===== src/rtl/fpaddsub_pkg.sv =====
// Shared widths, sideband layout and stage record types for the FP add/sub datapath.
// Consumed by the normalization pipe and its leading-zero counter.
package fpaddsub_pkg;

  localparam int SUM_W   = 27;
  localparam int FRAC_W  = 23;
  localparam int EXP_W   = 8;
  localparam int NORME_W = 9;
  localparam int SIDE_W  = 9;
  localparam int LZC_W   = 5;
  localparam int EXT_W   = 10;
  localparam int BIAS    = 127;

  // Sideband layout {Sa, Sb, Ctrl, MaxAB, InputExc[4:0]}
  localparam int SIDE_EXC_LSB = 0;
  localparam int SIDE_EXC_W   = 5;
  localparam int SIDE_MAXAB   = 5;
  localparam int SIDE_CTRL    = 6;
  localparam int SIDE_SB      = 7;
  localparam int SIDE_SA      = 8;

  typedef struct packed {
    logic                 sa;
    logic                 sb;
    logic                 ctrl;
    logic                 max_ab;
    logic [SIDE_EXC_W-1:0] input_exc;
  } side_t;

  typedef struct packed {
    logic [SUM_W-1:0] sum;
    logic             sticky;
    logic [EXP_W-1:0] e;
    logic             carry;
    logic [LZC_W-1:0] lzc;
    logic             zero;
  } stage1_t;

  typedef struct packed {
    logic [FRAC_W-1:0]  norm_m;
    logic [NORME_W-1:0] norm_e;
    logic               r;
    logic               s;
    logic               neg_e;
    logic               zero_sum;
  } norm_t;

endpackage


===== src/rtl/fpaddsub_lzc26.sv =====
// Combinational leading-zero counter over a 26-bit significand window.
// Returns 26 when the whole window is zero.
module fpaddsub_lzc26
  import fpaddsub_pkg::*;
(
  input  logic [25:0]      din,
  output logic [LZC_W-1:0] cnt
);

  logic found;

  always_comb begin
    cnt   = LZC_W'(26);
    found = 1'b0;
    for (int i = 25; i >= 0; i--) begin
      if (!found && din[i]) begin
        cnt   = LZC_W'(25 - i);
        found = 1'b1;
      end
    end
  end

endmodule


===== src/rtl/fpaddsub_normalize_pipe.sv =====
// Two-stage normalization between the significand adder and the rounder.
// Backpressure is enabled by defining FPADDSUB_NORM_STALL_EN; otherwise stages advance every cycle.
module fpaddsub_normalize_pipe
  import fpaddsub_pkg::*;
(
  input  logic                 clk,
  input  logic                 rst,
  input  logic                 in_valid,
  output logic                 in_ready,
  input  logic [SUM_W-1:0]     in_sum,
  input  logic                 in_sticky,
  input  logic [EXP_W-1:0]     in_e,
  input  logic [SIDE_W-1:0]    in_side,
  output logic                 out_valid,
  input  logic                 out_ready,
  output logic [FRAC_W-1:0]    NormM,
  output logic [NORME_W-1:0]   NormE,
  output logic                 R,
  output logic                 S,
  output logic                 NegE,
  output logic                 ZeroSum,
  output logic [SIDE_W-1:0]    out_side
);

  // Shift-left normalization with 10-bit signed exponent; a carry-out ignores lzc.
  function automatic norm_t normalize(input stage1_t st);
    norm_t                    n;
    logic [23:0]              sig24;
    logic [25:0]              sh;
    logic [LZC_W-1:0]         lzc_eff;
    logic signed [EXT_W-1:0]  e_ext;
    logic                     rb;
    logic                     sb;
    n       = '0;
    lzc_eff = st.carry ? '0 : st.lzc;
    sh      = st.sum[25:0] << lzc_eff;
    e_ext   = signed'({2'b00, st.e}) + signed'({9'd0, st.carry})
              - signed'({5'd0, lzc_eff});
    if (st.carry) begin
      sig24 = st.sum[26:3];
      rb    = st.sum[2];
      sb    = (|st.sum[1:0]) | st.sticky;
    end else begin
      sig24 = sh[25:2];
      rb    = sh[1];
      sb    = sh[0] | st.sticky;
    end
    if (st.zero) begin
      n.zero_sum = 1'b1;
    end else begin
      n.norm_m = sig24[FRAC_W-1:0];
      n.neg_e  = (e_ext <= 10'sd0);
      n.norm_e = n.neg_e ? '0 : e_ext[NORME_W-1:0];
      n.r      = rb;
      n.s      = sb;
    end
    return n;
  endfunction

  logic             s2_adv;
  logic [LZC_W-1:0] lzc_in;

  logic             vld_p1_q, vld_p1_d;
  stage1_t          st_p1_q, st_p1_d;
  logic [SIDE_W-1:0] side_p1_q, side_p1_d;

  logic             vld_p2_q, vld_p2_d;
  norm_t            norm_p2_q, norm_p2_d;
  logic [SIDE_W-1:0] side_p2_q, side_p2_d;

  fpaddsub_lzc26 u_lzc (
    .din (in_sum[25:0]),
    .cnt (lzc_in)
  );

`ifdef FPADDSUB_NORM_STALL_EN
  assign s2_adv   = ~vld_p2_q | out_ready;
  assign in_ready = ~vld_p1_q | s2_adv;
`else
  logic unused_out_ready;
  assign unused_out_ready = out_ready;
  assign s2_adv   = 1'b1;
  assign in_ready = 1'b1;
`endif

  always_comb begin
    vld_p1_d  = vld_p1_q;
    st_p1_d   = st_p1_q;
    side_p1_d = side_p1_q;
    vld_p2_d  = vld_p2_q;
    norm_p2_d = norm_p2_q;
    side_p2_d = side_p2_q;

    // Stage 1: capture the raw sum and precompute carry, lzc and exact-zero
    if (in_ready) begin
      vld_p1_d = in_valid;
      if (in_valid) begin
        st_p1_d.sum    = in_sum;
        st_p1_d.sticky = in_sticky;
        st_p1_d.e      = in_e;
        st_p1_d.carry  = in_sum[SUM_W-1];
        st_p1_d.lzc    = lzc_in;
        st_p1_d.zero   = (in_sum == '0) & ~in_sticky;
        side_p1_d      = in_side;
      end
    end

    // Stage 2: normalized fraction, exponent and flags
    if (s2_adv) begin
      vld_p2_d = vld_p1_q;
      if (vld_p1_q) begin
        norm_p2_d = normalize(st_p1_q);
        side_p2_d = side_p1_q;
      end
    end
  end

  always_ff @(posedge clk or posedge rst) begin
    if (rst) begin
      vld_p1_q  <= 1'b0;
      st_p1_q   <= '0;
      side_p1_q <= '0;
      vld_p2_q  <= 1'b0;
      norm_p2_q <= '0;
      side_p2_q <= '0;
    end else begin
      vld_p1_q  <= vld_p1_d;
      st_p1_q   <= st_p1_d;
      side_p1_q <= side_p1_d;
      vld_p2_q  <= vld_p2_d;
      norm_p2_q <= norm_p2_d;
      side_p2_q <= side_p2_d;
    end
  end

  assign out_valid = vld_p2_q;
  assign NormM     = norm_p2_q.norm_m;
  assign NormE     = norm_p2_q.norm_e;
  assign R         = norm_p2_q.r;
  assign S         = norm_p2_q.s;
  assign NegE      = norm_p2_q.neg_e;
  assign ZeroSum   = norm_p2_q.zero_sum;
  assign out_side  = side_p2_q;

endmodule


===== config.mk =====
export PLATFORM = asap7
export DESIGN_NAME = fpaddsub_normalize_pipe
export DESIGN_NICKNAME = d
export VERILOG_FILES = /design/src/rtl/fpaddsub_pkg.sv /design/src/rtl/fpaddsub_lzc26.sv /design/src/rtl/fpaddsub_normalize_pipe.sv
export SDC_FILE = /design/constraint.sdc
export NUM_CORES = 1
export LEC_CHECK = 0
export BUFFER_PORTS_ARGS = -buffer_cell BUFx4_ASAP7_75t_R
export CAP_MARGIN = 20
export CORE_ASPECT_RATIO = 1.1
export CORE_MARGIN = 2
export CORE_UTILIZATION = 57
export CORNER = BC
export DETAILED_ROUTE_END_ITERATION = 12
export GPL_TIMING_DRIVEN = 0
export PLACE_DENSITY = 0.8
export SYNTH_ARGS = -nofsm -noshare
export SYNTH_HDL_FRONTEND = slang
export SYNTH_SLANG_ARGS = --single-unit

===== constraint.sdc =====
# times in ps, capacitances in fF
create_clock -name clk -period 680 [get_ports clk]
set_input_delay 68 -clock clk [delete_from_list [all_inputs] [get_ports clk]]
set_output_delay 68 -clock clk [all_outputs]
set_load 3 [all_outputs]

Yosys cells after proc, flatten, opt, wreduce, memory -nomap -nowiden
Index checks and enable logic that the tools add are counted. W data, S select, Z words.

$add $sub $neg: 2. Multipliers: 0. Div/mod/pow operators: 0. Magnitude comparators: 1. Eq/ne operators: 0. Shifts and indexed selects: 1. Multiplexer cells: 58. Bitwise gates (word level): 4. Reductions and logical operators: 52.

Operator list (count): $mux W5 (27); $mux W35 (1); $mux W1 (28); $logic_not A27 Y1 (1); $shl A26 B5 Y25 (1); $logic_and A1 B1 Y1 (25); $logic_not A1 Y1 (25); $mux W23 (1); $le A10 B1 Y1 const B (1); $sub A9 B5 Y10 (1); $add A8 B1 Y9 (1); $mux W9 (1); $or A1 B1 Y1 (2); $reduce_or A2 Y1 (1); $and A1 B1 Y1 (1); $not A1 Y1 (1).

Register bits: 98. Latch bits: 0. Memory bits (writable): 0. Bits in read-only memories: 0. Bits of input ports: 49. Output and inout port bits: 47. Logic and storage cells: 134. Memories kept: 0.

Longest topological paths before layout
Gate-level depths: netlist (run 1).

Depth after elaboration: 76. Gate-level depth with buffers: 19. Depth with buffers taken out: 16.

Hierarchy
Synthesis (run 1) repeated with hierarchy kept, for this count alone.

Cell total of the unflattened synthesis: 783. Area total of the unflattened synthesis: 101.418 µm².

By module, submodules not included: fpaddsub_normalize_pipe (times used 1, cells an instance 725, area an instance 96.461 µm², seq. area each 37.150 µm²); fpaddsub_lzc26 (times used 1, cells an instance 58, area an instance 4.957 µm², seq. area each 0.000 µm²).

Worst setup path after synthesis (run 1)
Ideal clock, no wire load.

Path type: register to register. From: reg st_p1_q[6] in the netlist's numbering. To: reg norm_p2_q, in the netlist NegE. Library setup time: 15.0 ps. Arrival time: 453.4 ps. Data required time: 665.0 ps. Setup slack: 211.6 ps. Stages on the path, launching flop included: 20. Period minus slack after synthesis: 468.4 ps. Cell sequence: DFFASRHQNx1 > BUFx2 > BUFx2 > BUFx2 > BUFx2 > BUFx2 > OR2x2 > FAx1 > INVx1 > FAx1 > MAJx2 > AO32x1 > OA21x2 > OR2x2 > FAx1 > NAND3x1 > AND5x1 > INVx1 > OR5x1 > OAI21x1.

Word-level cells in the longest chain between the ends: 4.

RTL lines: start: declaration (line fpaddsub_normalize_pipe.sv:64) `stage1_t st_p1_q, st_p1_d;`; start signal: assignment (line fpaddsub_normalize_pipe.sv:128) `st_p1_q <= st_p1_d;`; $add A8 B1 Y9 / $mux W5 (equally long branches) (line fpaddsub_normalize_pipe.sv:37, fpaddsub_normalize_pipe.sv:35); $sub A9 B5 Y10 * (line fpaddsub_normalize_pipe.sv:38) `- signed'({5'd0, lzc_eff});`; $le A10 B1 Y1 * (line fpaddsub_normalize_pipe.sv:52) `n.neg_e = (e_ext <= 10'sd0);`; $mux W35 * (line fpaddsub_normalize_pipe.sv:48) `if (st.zero) begin`; end signal: assignment (line fpaddsub_normalize_pipe.sv:131) `norm_p2_q <= norm_p2_d;`; end: declaration (line fpaddsub_normalize_pipe.sv:68) `norm_t norm_p2_q, norm_p2_d;`.

Mark *: on every way between the ends. The rest lies on a longest branch, timed or not. A chain may end at the register's enable or synchronous reset.

Worst setup path in the final report (run 1)
Ends and elaborated chain as after synthesis.

==> results of run 1 <==
## report_power, final
group | total (mW) | switching [mW] | internal, mW
sequential | 0.234 | 0.0200 | 0.214
combinational | 0.268 | 0.135 | 0.133
clock | 0.129 | 0.0807 | 0.0487
## worst paths after layout
kind / cells past startpoint / endpoint / slack, ps
hold / removal: 1 / vld_p1_q / 18
min in group asynchronous: 2 / NormE[6] / 37
max in group asynchronous: 4 / st_p1_q[26] / 542
setup reg to reg: 19 / NegE / 167
setup / recovery: 19 / NegE / 167
hold reg to reg: 1 / S / 39
## through the flow
stage / worst slack (ps) / power (mW) / utilization
finish: 167 / 0.631 / 0.709
global route: 150 / 0.649 / 0.709
CTS: 171 / 0.631 / 0.709
detailed placement: 175 / 0.506 / 0.696
global placement: 183 / 0.502 / 0.692
floorplan: 212 / 0.435 / -
## synthesized netlist by cell type (all sizes together)
cell / instances
DFFASRHQN: 98
AOI211: 1
NOR2: 14
AND2: 17
OA33: 4
OR3: 42
MAJ: 1
OA31: 1
NOR3: 1
AO221: 8
AND3: 39
OAI21: 12
AO22: 6
OR2: 7
OR4: 8
AND4: 3
AND5: 1
AOI22: 2
AOI21: 14
AO32: 26
OR5: 5
AO31: 1
OA22: 4
AOI221: 1
FA: 4
NAND3: 2
INV: 95
XNOR2: 10
AO211: 1
AO21: 54
OA21: 95
OA211: 23
TIEHI: 1
BUF: 56
NAND2: 74
OAI22: 8
## layer usage
metal | up-vias | part of all wire
M6 | 4 | 0.0024
M1 | 2883 | -
M2 | 4337 | 0.33
M5 | 10 | 0.041
M3 | 725 | 0.50
M4 | 118 | 0.12
M7 | - | 0.0032
## cells by family (layout without fill, tap and decap cells)
| kind of cell | after synthesis | in the layout |
|---|---|---|
| buffers and inverters | 151 | 261 |
| adders and majority gates | 5 | 5 |
| and+or+nand+nor | 213 | 213 |
| xor gates and xnor gates | 10 | 10 |
| AOI/OAI and AO/OA | 261 | 261 |
| other | 1 | 99 |
| DFF | 98 | 98 |
## layout make-up
cell class | count | share of cell area
multi-input combinational | 489 | 0.438
sequential | 98 | 0.322
timing repair buffer | 95 | 0.0877
tie | 99 | 0.0375
inverter | 95 | 0.0364
buffer | 56 | 0.0360
tap | 98 | 0.0247
clock buffer | 10 | 0.00997
clock inverter | 5 | 0.00846
## registers in the layout, summed over array words and instances, names as in the netlist
signal,count
st_p1_q,42
NormM,23
NormE,9
out_side,9
side_p1_q,9
NegE,1
R,1
S,1
ZeroSum,1
out_valid,1
vld_p1_q,1
==> impl_metrics.tcl, run 1 <==
set metrics [dict create \
    setup.worst_path.start_class "register" \
    crit_arrival_ps 551 \
    clock_skew_ps 4.26 \
    cp-end-kind "register" \
    synth_xor_area_frac 0.0167 \
    synth_seq_area_share 0.387 \
    critPathRequiredTime_ps 718 \
    fin_tns_setup_ps 0 \
    crit_family "buffers and inverters" \
    max_freq_mhz 1950 \
    hold_viol_final 0 \
    hold_buffers 0 \
    period_needed_ps 513 \
    synth_comb_area_leader "compound AO/OA/AOI/OAI gates" \
    path_buf_inv 7 \
    grt_pass1_wl_um 3780 \
    yosysTopAreaCell "DFFASRHQNx1" \
    ys_warn_count 1 \
    m4_length_um 299 \
    yosysUniqueCellTypes 38 \
    slew_headroom 0.667 \
    grt_start_max_net_pins 40 \
    drc 0 \
    grtUsageTotal 0.103 \
    syn_area_per_cell_sq_um 0.130 \
    cts-buffers-inserted 9 \
    dr.pass1.iters 4 \
    synth-simple-area-share 0.200 \
    tritoncts "done" \
    die_h_um 17.6 \
    place_congestion 0.664 \
    synthCells 739 \
    wl_per_cell_um 2.37 \
    leakage_nw 59.6 \
    grt_use_m4 0.0267 \
    start_util 0.590 \
    ys_seq_elements 98 \
    worstHoldStart "in_valid" \
    seq_area_sq_um 37.1 \
    dp_hpwl_um 2050 \
    holdWs_ps 18.0 \
    wl_m2_um 816 \
    coreArea_sq_um 163 \
    cp_common_cell "BUFx2" \
    min_period_over_period 0.755 \
    startpoint "st_p1_q[6]" \
    grtUsagem3 0.219 \
    cts_root_buf "BUFx4" \
    area_delta_synth_final_pct 20.2 \
    vias 8077 \
    synthesis.area_sq_um 96.1 \
    wl_m3_um 1250 \
    r2r_start "st_p1_q[6]" \
    synth_top_area_share 0.387 \
    gr-usage-m2 0.219 \
    synth_area_leaders "DFFASRHQNx1 (39%), OA21x2 (10%), NAND2x1 (6.7%)" \
    hp-class "primary input to register" \
    n_fill_cell 901 \
    die_area_sq_um 289 \
    p_per_area_nw_per_um2 5470 \
    slew_violations 0 \
    cts_resized 0 \
    max_stage_delay_ps 41 \
    finalWirelength_um 2480 \
    nets 996 \
    cts.path.max_buffers 2 \
    final_cell_mix "BUFx4 (102), TIEHIx1 (99), DFFASRHQNx1 (98)" \
    stdcell_area_sq_um 116 \
    port_buffers 93 \
    drive_above_1_share 0.352 \
    layout_commonest_cell "BUFx4" \
    placed_area_sq_um 113 \
    multi_input_area_sq_um 50.5 \
    ioPinCount 96 \
    crit_type "register to register" \
    cts_sinks 98 \
    cp_max_fo 10 \
    setup_viol 0 \
    rsz0062_at_grt "no" \
    clk_pin_slew_ps 23 \
    std_cell_rows 49 \
    tightest_slew_ps 107 \
    synthAdderAreaFrac 0.00986 \
    slowest_stage "DFFASRHQNx1" \
    clock_latency_ps 52 \
    vias_per_cell 7.73 \
    grt.overflow.total 0 \
    final_cells 1045 \
    synth_compound_area_frac 0.300 \
    grt_pass1_vias 7127 \
    cts_setup_buffers 0 \
    ant_nets 0 \
    drv_cap 0 \
    dp_cells 1030 \
    crit_chain "BUFx2, BUFx2, BUFx2, BUFx2, BUFx2, OR2x2, FAx1, INVx1, FAx1, MAJx2, AO32x1, OA21x2, OR2x2, FAx1, NAND3x1, AND5x1, INVx1, OR5x1, OAI21x1" \
    top_usage_layer "M2" \
    drt_iter0_markers 325 \
    vdd_drop_max_v 0.00156 \
    dieWidth_um 16.4 \
    status "finished, final reports clean" \
    n_antenna_cell 0 \
    cts_max_level 3 \
]
Note: power is estimated with default switching activity, not from simulation.
==> run 2, diff against run 1 <==
--- a/config.mk
+++ b/config.mk
@@ -9,11 +9,11 @@
 export CAP_MARGIN = 20
 export CORE_ASPECT_RATIO = 1.1
 export CORE_MARGIN = 2
-export CORE_UTILIZATION = 57
+export CORE_UTILIZATION = 53
 export CORNER = BC
 export DETAILED_ROUTE_END_ITERATION = 12
 export GPL_TIMING_DRIVEN = 0
-export PLACE_DENSITY = 0.8
+export PLACE_DENSITY = 0.78
 export SYNTH_ARGS = -nofsm -noshare
 export SYNTH_HDL_FRONTEND = slang
 export SYNTH_SLANG_ARGS = --single-unit
==> constraint.sdc (replaced) <==
# times in ps, capacitances in fF
create_clock -name clk -period 430 [get_ports clk]
set_input_delay 43 -clock clk [delete_from_list [all_inputs] [get_ports clk]]
set_output_delay 43 -clock clk [all_outputs]
set_load 3 [all_outputs]
==> run 2 against run 1 <==
Register-to-register slack got worse by 160 ps. Worst setup slack got worse by 160 ps. Global-route usage down 0.46 points. Via count is 1.7% lower. Count of clock-buffer cells in the layout fell by 1. Fmax grew 22%. Critical endpoint unchanged.
==> impl_metrics.tcl, run 2 (same netlist as run 1, synthesis figures left out) <==
set metrics [dict create \
    status "finished, final reports clean" \
    clock_latency_ps 54 \
    tritoncts "done" \
    grt_pass1_wl_um 3810 \
    r2r_cells 18 \
    clock_skew_ps 5.34 \
    largest_reg_flops 42 \
    cts_root_buf "BUFx4" \
    hold_viol_final 0 \
    grt_start_max_net_pins 37 \
    grtUsageTotal 0.0981 \
    tightest_slew_ps 108 \
    regMostFlops "st_p1_q" \
    rsz0062_at_grt "no" \
    setup_viol 0 \
    drv_cap 0 \
    period_needed_ps 420 \
    final_cell_mix "BUFx4 (102), TIEHIx1 (99), DFFASRHQNx1 (98)" \
    cp-end-kind "register" \
    intPower_mw 0.624 \
    crit_type "register to register" \
    setup.worst_path.start_class "register" \
    wl_per_cell_um 2.34 \
    place_congestion 0.645 \
    hp-class "primary input to register" \
    clk_pin_slew_ps 24 \
    placed_area_sq_um 114 \
    p_per_area_nw_per_um2 8580 \
    start_util 0.548 \
    ant_nets 0 \
    port_buffers 93 \
    drc 0 \
    slew_violations 0 \
    cts-buffers-inserted 9 \
    dr.pass1.iters 4 \
    cp_max_fo 10 \
    whs_path_depth 2 \
    finalWirelength_um 2480 \
    finalPower_mw 1.01 \
    stdcell_area_sq_um 118 \
    nets 1006 \
    area_delta_synth_final_pct 22.3 \
    seq_power_share 0.366 \
    leakage_nw 61.2 \
    vdd_drop_max_v 0.00270 \
    switchingPower_mw 0.385 \
    n_antenna_cell 0 \
    max_freq_mhz 2380 \
    swShare 0.381 \
    std_cell_rows 51 \
    dieWidth_um 16.8 \
    power.share.clock 0.204 \
    vias 7936 \
    critPathRequiredTime_ps 470 \
    final_cells 1060 \
    grt_pass1_vias 6925 \
    ioPinCount 96 \
    cts_sinks 98 \
    die_area_sq_um 305 \
    slew_headroom 0.664 \
    cts.path.max_buffers 2 \
    dp_hpwl_um 2020 \
    vias_per_cell 7.49 \
    crit_arrival_ps 460 \
    coreArea_sq_um 175 \
    layout_commonest_cell "BUFx4" \
    p_comb_frac 0.431 \
    drt_iter0_markers 265 \
    drive_above_1_share 0.361 \
    cts_max_level 3 \
    grt.overflow.total 0 \
    min_period_over_period 0.977 \
    dp_cells 1034 \
    die_h_um 18.1 \
]
## run 2: changes by cell type in the layout (fill, tap and decap cells not counted), sizes merged
cell / delta
BUF: +9
CKINVDC: +2
## run 2: worst max-delay path, stage by stage, from the launching register on
cell and delay [ps]:
DFFASRHQNx1 42, BUFx3 17, BUFx6f 15, AND2x2 26, BUFx2 31, XNOR2x2 31
FAx1 24, BUFx3 20, AO21x1 11, AND2x2 14, OA21x2 18, OR2x2 16
FAx1 21, BUFx3 22, NAND3x1 14, AND5x1 30, INVx1 6, OR5x1 34
OAI21x1 9
## run 2: power by group through the flow
stage               clock network, mW  registers, mW  logic, mW
floorplan                           0          0.374      0.317
global placement                    0          0.381      0.420
detailed placement                  0          0.378      0.425
CTS                             0.206          0.369      0.432
global route                    0.216          0.371      0.452
finish                          0.205          0.369      0.434
## run 2: cell type report
cell class	count	area (sq um)
Fill cell	992	58.0
Inverter	95	4.23
Clock buffer	9	0.919
Clock inverter	7	1.62
Timing Repair Buffer	108	11.3
Sequential cell	98	37.1
Tie cell	99	4.33
Buffer	53	4.39
Multi-Input combinational cell	489	50.6
Tap cell	102	2.97
## run 2: path summary, 6_finish.rpt
check                           start     endpoint  slack, ps
min                          in_valid     vld_p1_q          4
max reg2reg                st_p1_q[6]         NegE         10
min reg2reg                  NormE[8]     NormE[8]         39
min in group asynchronous         rst     NormE[7]         14
max                        st_p1_q[6]         NegE         10
max in group asynchronous         rst  st_p1_q[34]        314
## run 2: metal layers
metal	up-vias	routed length (um)	part of all wire	GRT usage
M7	-	0	0	0.000377
M6	0	1	0.00040	0
M5	4	95	0.038	0.0267
M4	98	315	0.13	0.0320
M3	650	1240	0.50	0.202
M2	4280	829	0.33	0.216
M1	2904	-	-	-
## run 2: repair_timing
action	4_1_cts	5_1_grt
setup endpoints to repair	1	1
resized for setup	1	2
endpoints found under the hold margin	1	0
hold buffers	1	0
pin swaps	3	4
setup buffers	7	5
## run 2: per-stage QoR
stage	setup TNS, ps	setup slack (ps)	util	hold WS (ps)
floorplan	0	1.32	-	33.0
global placement	-29.7	-29.7	0.646	37.1
detailed placement	-34.0	-34.0	0.650	38.2
CTS	0	0.761	0.669	3.45
global route	0	0.944	0.670	2.07
finish	0	9.93	0.670	3.50
==> run 3, diff against run 2 <==
--- a/config.mk
+++ b/config.mk
@@ -13,6 +13,7 @@
 export CORNER = BC
 export DETAILED_ROUTE_END_ITERATION = 12
 export GPL_TIMING_DRIVEN = 0
+export MAX_ROUTING_LAYER = M5
 export PLACE_DENSITY = 0.78
 export SYNTH_ARGS = -nofsm -noshare
 export SYNTH_HDL_FRONTEND = slang
==> run 3 against run 2 <==
Routed wire length down 0.57%. Count of clock-buffer cells in the layout unchanged. Fmax about the same. Flip-flop and latch count did not move. Critical path type unchanged. Combinational power is essentially flat. Highest routed layer is now M5. Largest cell class unchanged.
==> impl_metrics.tcl, run 3 (same netlist as run 1, synthesis figures left out) <==
set metrics [dict create \
    final_cells 1060 \
    start_util 0.548 \
    hold_viol_final 0 \
    critPathRequiredTime_ps 470 \
    drv_cap 0 \
    slowest_stage "DFFASRHQNx1" \
    dp_cells 1034 \
    nets 1006 \
    n_antenna_cell 0 \
    ant_nets 0 \
    status "finished, final reports clean" \
    drc 0 \
    slew_headroom 0.667 \
    crit_family "buffers and inverters" \
    vdd_drop_max_v 0.00270 \
    max_freq_mhz 2380 \
    worstHoldStart "in_valid" \
    cts_root_buf "BUFx4" \
    area_delta_synth_final_pct 22.3 \
    cts_sinks 98 \
    std_cell_rows 51 \
    hp-class "primary input to register" \
    slew_violations 0 \
    regMostFlops "st_p1_q" \
    tightest_slew_ps 106 \
    final_cell_mix "BUFx4 (102), TIEHIx1 (99), DFFASRHQNx1 (98)" \
    setup_viol 0 \
    r2r_start "st_p1_q[1]" \
    coreArea_sq_um 175 \
    path_buf_inv 6 \
    tritoncts "done" \
    crit_chain "BUFx2, INVx2, BUFx3, BUFx3, AND3x1, FAx1, INVx1, FAx1, BUFx3, AO21x1, AND2x2, OA21x2, OR2x2, FAx1, XNOR2x2, XNOR2x2, OR5x1, OAI21x1" \
    ioPinCount 96 \
    leakage_nw 61.0 \
    cp-end-kind "register" \
    clk_pin_slew_ps 24 \
    setup.worst_path.start_class "register" \
    startpoint "st_p1_q[1]" \
    rsz0062_at_grt "no" \
    drt_iter0_markers 322 \
    grtUsageTotal 0.128 \
    grt.overflow.total 0 \
    grt_start_max_net_pins 37 \
    dieWidth_um 16.8 \
    wl_per_cell_um 2.32 \
    cts.path.max_buffers 2 \
    cp_max_fo 10 \
    grt_pass1_wl_um 3810 \
    min_period_over_period 0.977 \
    finalWirelength_um 2460 \
    crit_arrival_ps 460 \
    dp_hpwl_um 2020 \
    vias 7838 \
    max_stage_delay_ps 41 \
    largest_reg_flops 42 \
    layout_commonest_cell "BUFx4" \
    clock_skew_ps 4.43 \
    vias_per_cell 7.39 \
    cts-buffers-inserted 9 \
    p_per_area_nw_per_um2 8580 \
    dr.pass1.iters 4 \
    post-route-util 0.669 \
    die_area_sq_um 305 \
    place_congestion 0.742 \
    grt_pass1_vias 6959 \
    period_needed_ps 420 \
    cts_max_level 3 \
    drive_above_1_share 0.361 \
    port_buffers 93 \
    clock_latency_ps 52 \
    die_h_um 18.1 \
    crit_type "register to register" \
]
## run 3: cell count changes in the layout (fill, tap and decap cells not counted)
cell | before | now
AND2x2 | 16 | 17
AND2x4 | 1 | 0
## run 3: area by class of cell
class / count / area [sq um]
buffer: 54 / 4.48
clock buffer: 9 / 0.919
clock inverter: 7 / 1.62
fill: 997 / 58.0
inverter: 95 / 4.23
multi-input combinational: 489 / 50.5
sequential: 98 / 37.1
tap: 102 / 2.97
tie: 99 / 4.33
timing repair buffer: 107 / 11.2
## run 3: routing by layer
layer  up-vias  global-route usage  wire length [um]
M1        2904                   -                 -
M2        4211               0.220               836
M3         633               0.204              1240
M4          90              0.0263               296
M5           0              0.0255                85
M6           0                   -                 0
M7           -                   -                 0
## run 3: worst register-to-register path, stage delays in order, from the launching register on
cell and delay (ps):
DFFASRHQNx1 41, BUFx2 24, INVx2 13, BUFx3 20
BUFx3 24, AND3x1 26, FAx1 14, INVx1 14
FAx1 20, BUFx3 20, AO21x1 16, AND2x2 14
OA21x2 19, OR2x2 19, FAx1 27, XNOR2x2 30
XNOR2x2 26, OR5x1 34, OAI21x1 10
## run 3: final timing paths
kind                       depth (start not counted)  slack, ps     endpoint
setup / recovery                                  18         10         NegE
hold / removal                                     2          4     vld_p1_q
setup reg to reg                                  18         10         NegE
hold reg to reg                                    1         39     NormE[8]
max in group asynchronous                          4        311  st_p1_q[34]
min in group asynchronous                          2         13     NormE[7]
## run 3: timing repair
item                                   CTS  global route
hold buffers                             1             0
pin swaps                                3             4
setup endpoints to repair                1             1
endpoints found under the hold margin    1             0
resized for setup                        1             1
setup buffers                            7             4
## run 3: stage by stage
step / power (mW) / worst slack, ps / setup TNS (ps) / area, sq um / hold WS (ps)
6_report: 1.01 / 9.78 / 0 / 117 / 4.24
5_1_grt: 1.04 / 0.495 / 0 / 117 / 2.12
4_1_cts: 1.01 / 0.648 / 0 / 117 / 3.42
3_5_place_dp: 0.803 / -34.1 / -34.1 / 114 / 38.2
3_3_place_gp: 0.801 / -29.8 / -29.8 / 113 / 37.1
2_1_floorplan: 0.692 / 1.32 / 0 / 101 / 33.0
## run 3: power breakdown
part	leakage [nW]	internal, mW	switching [mW]
Clock	1.35	0.0668	0.139
Sequential	11.7	0.339	0.0303
Combinational	48.0	0.218	0.216
Total	61.0	0.624	0.385
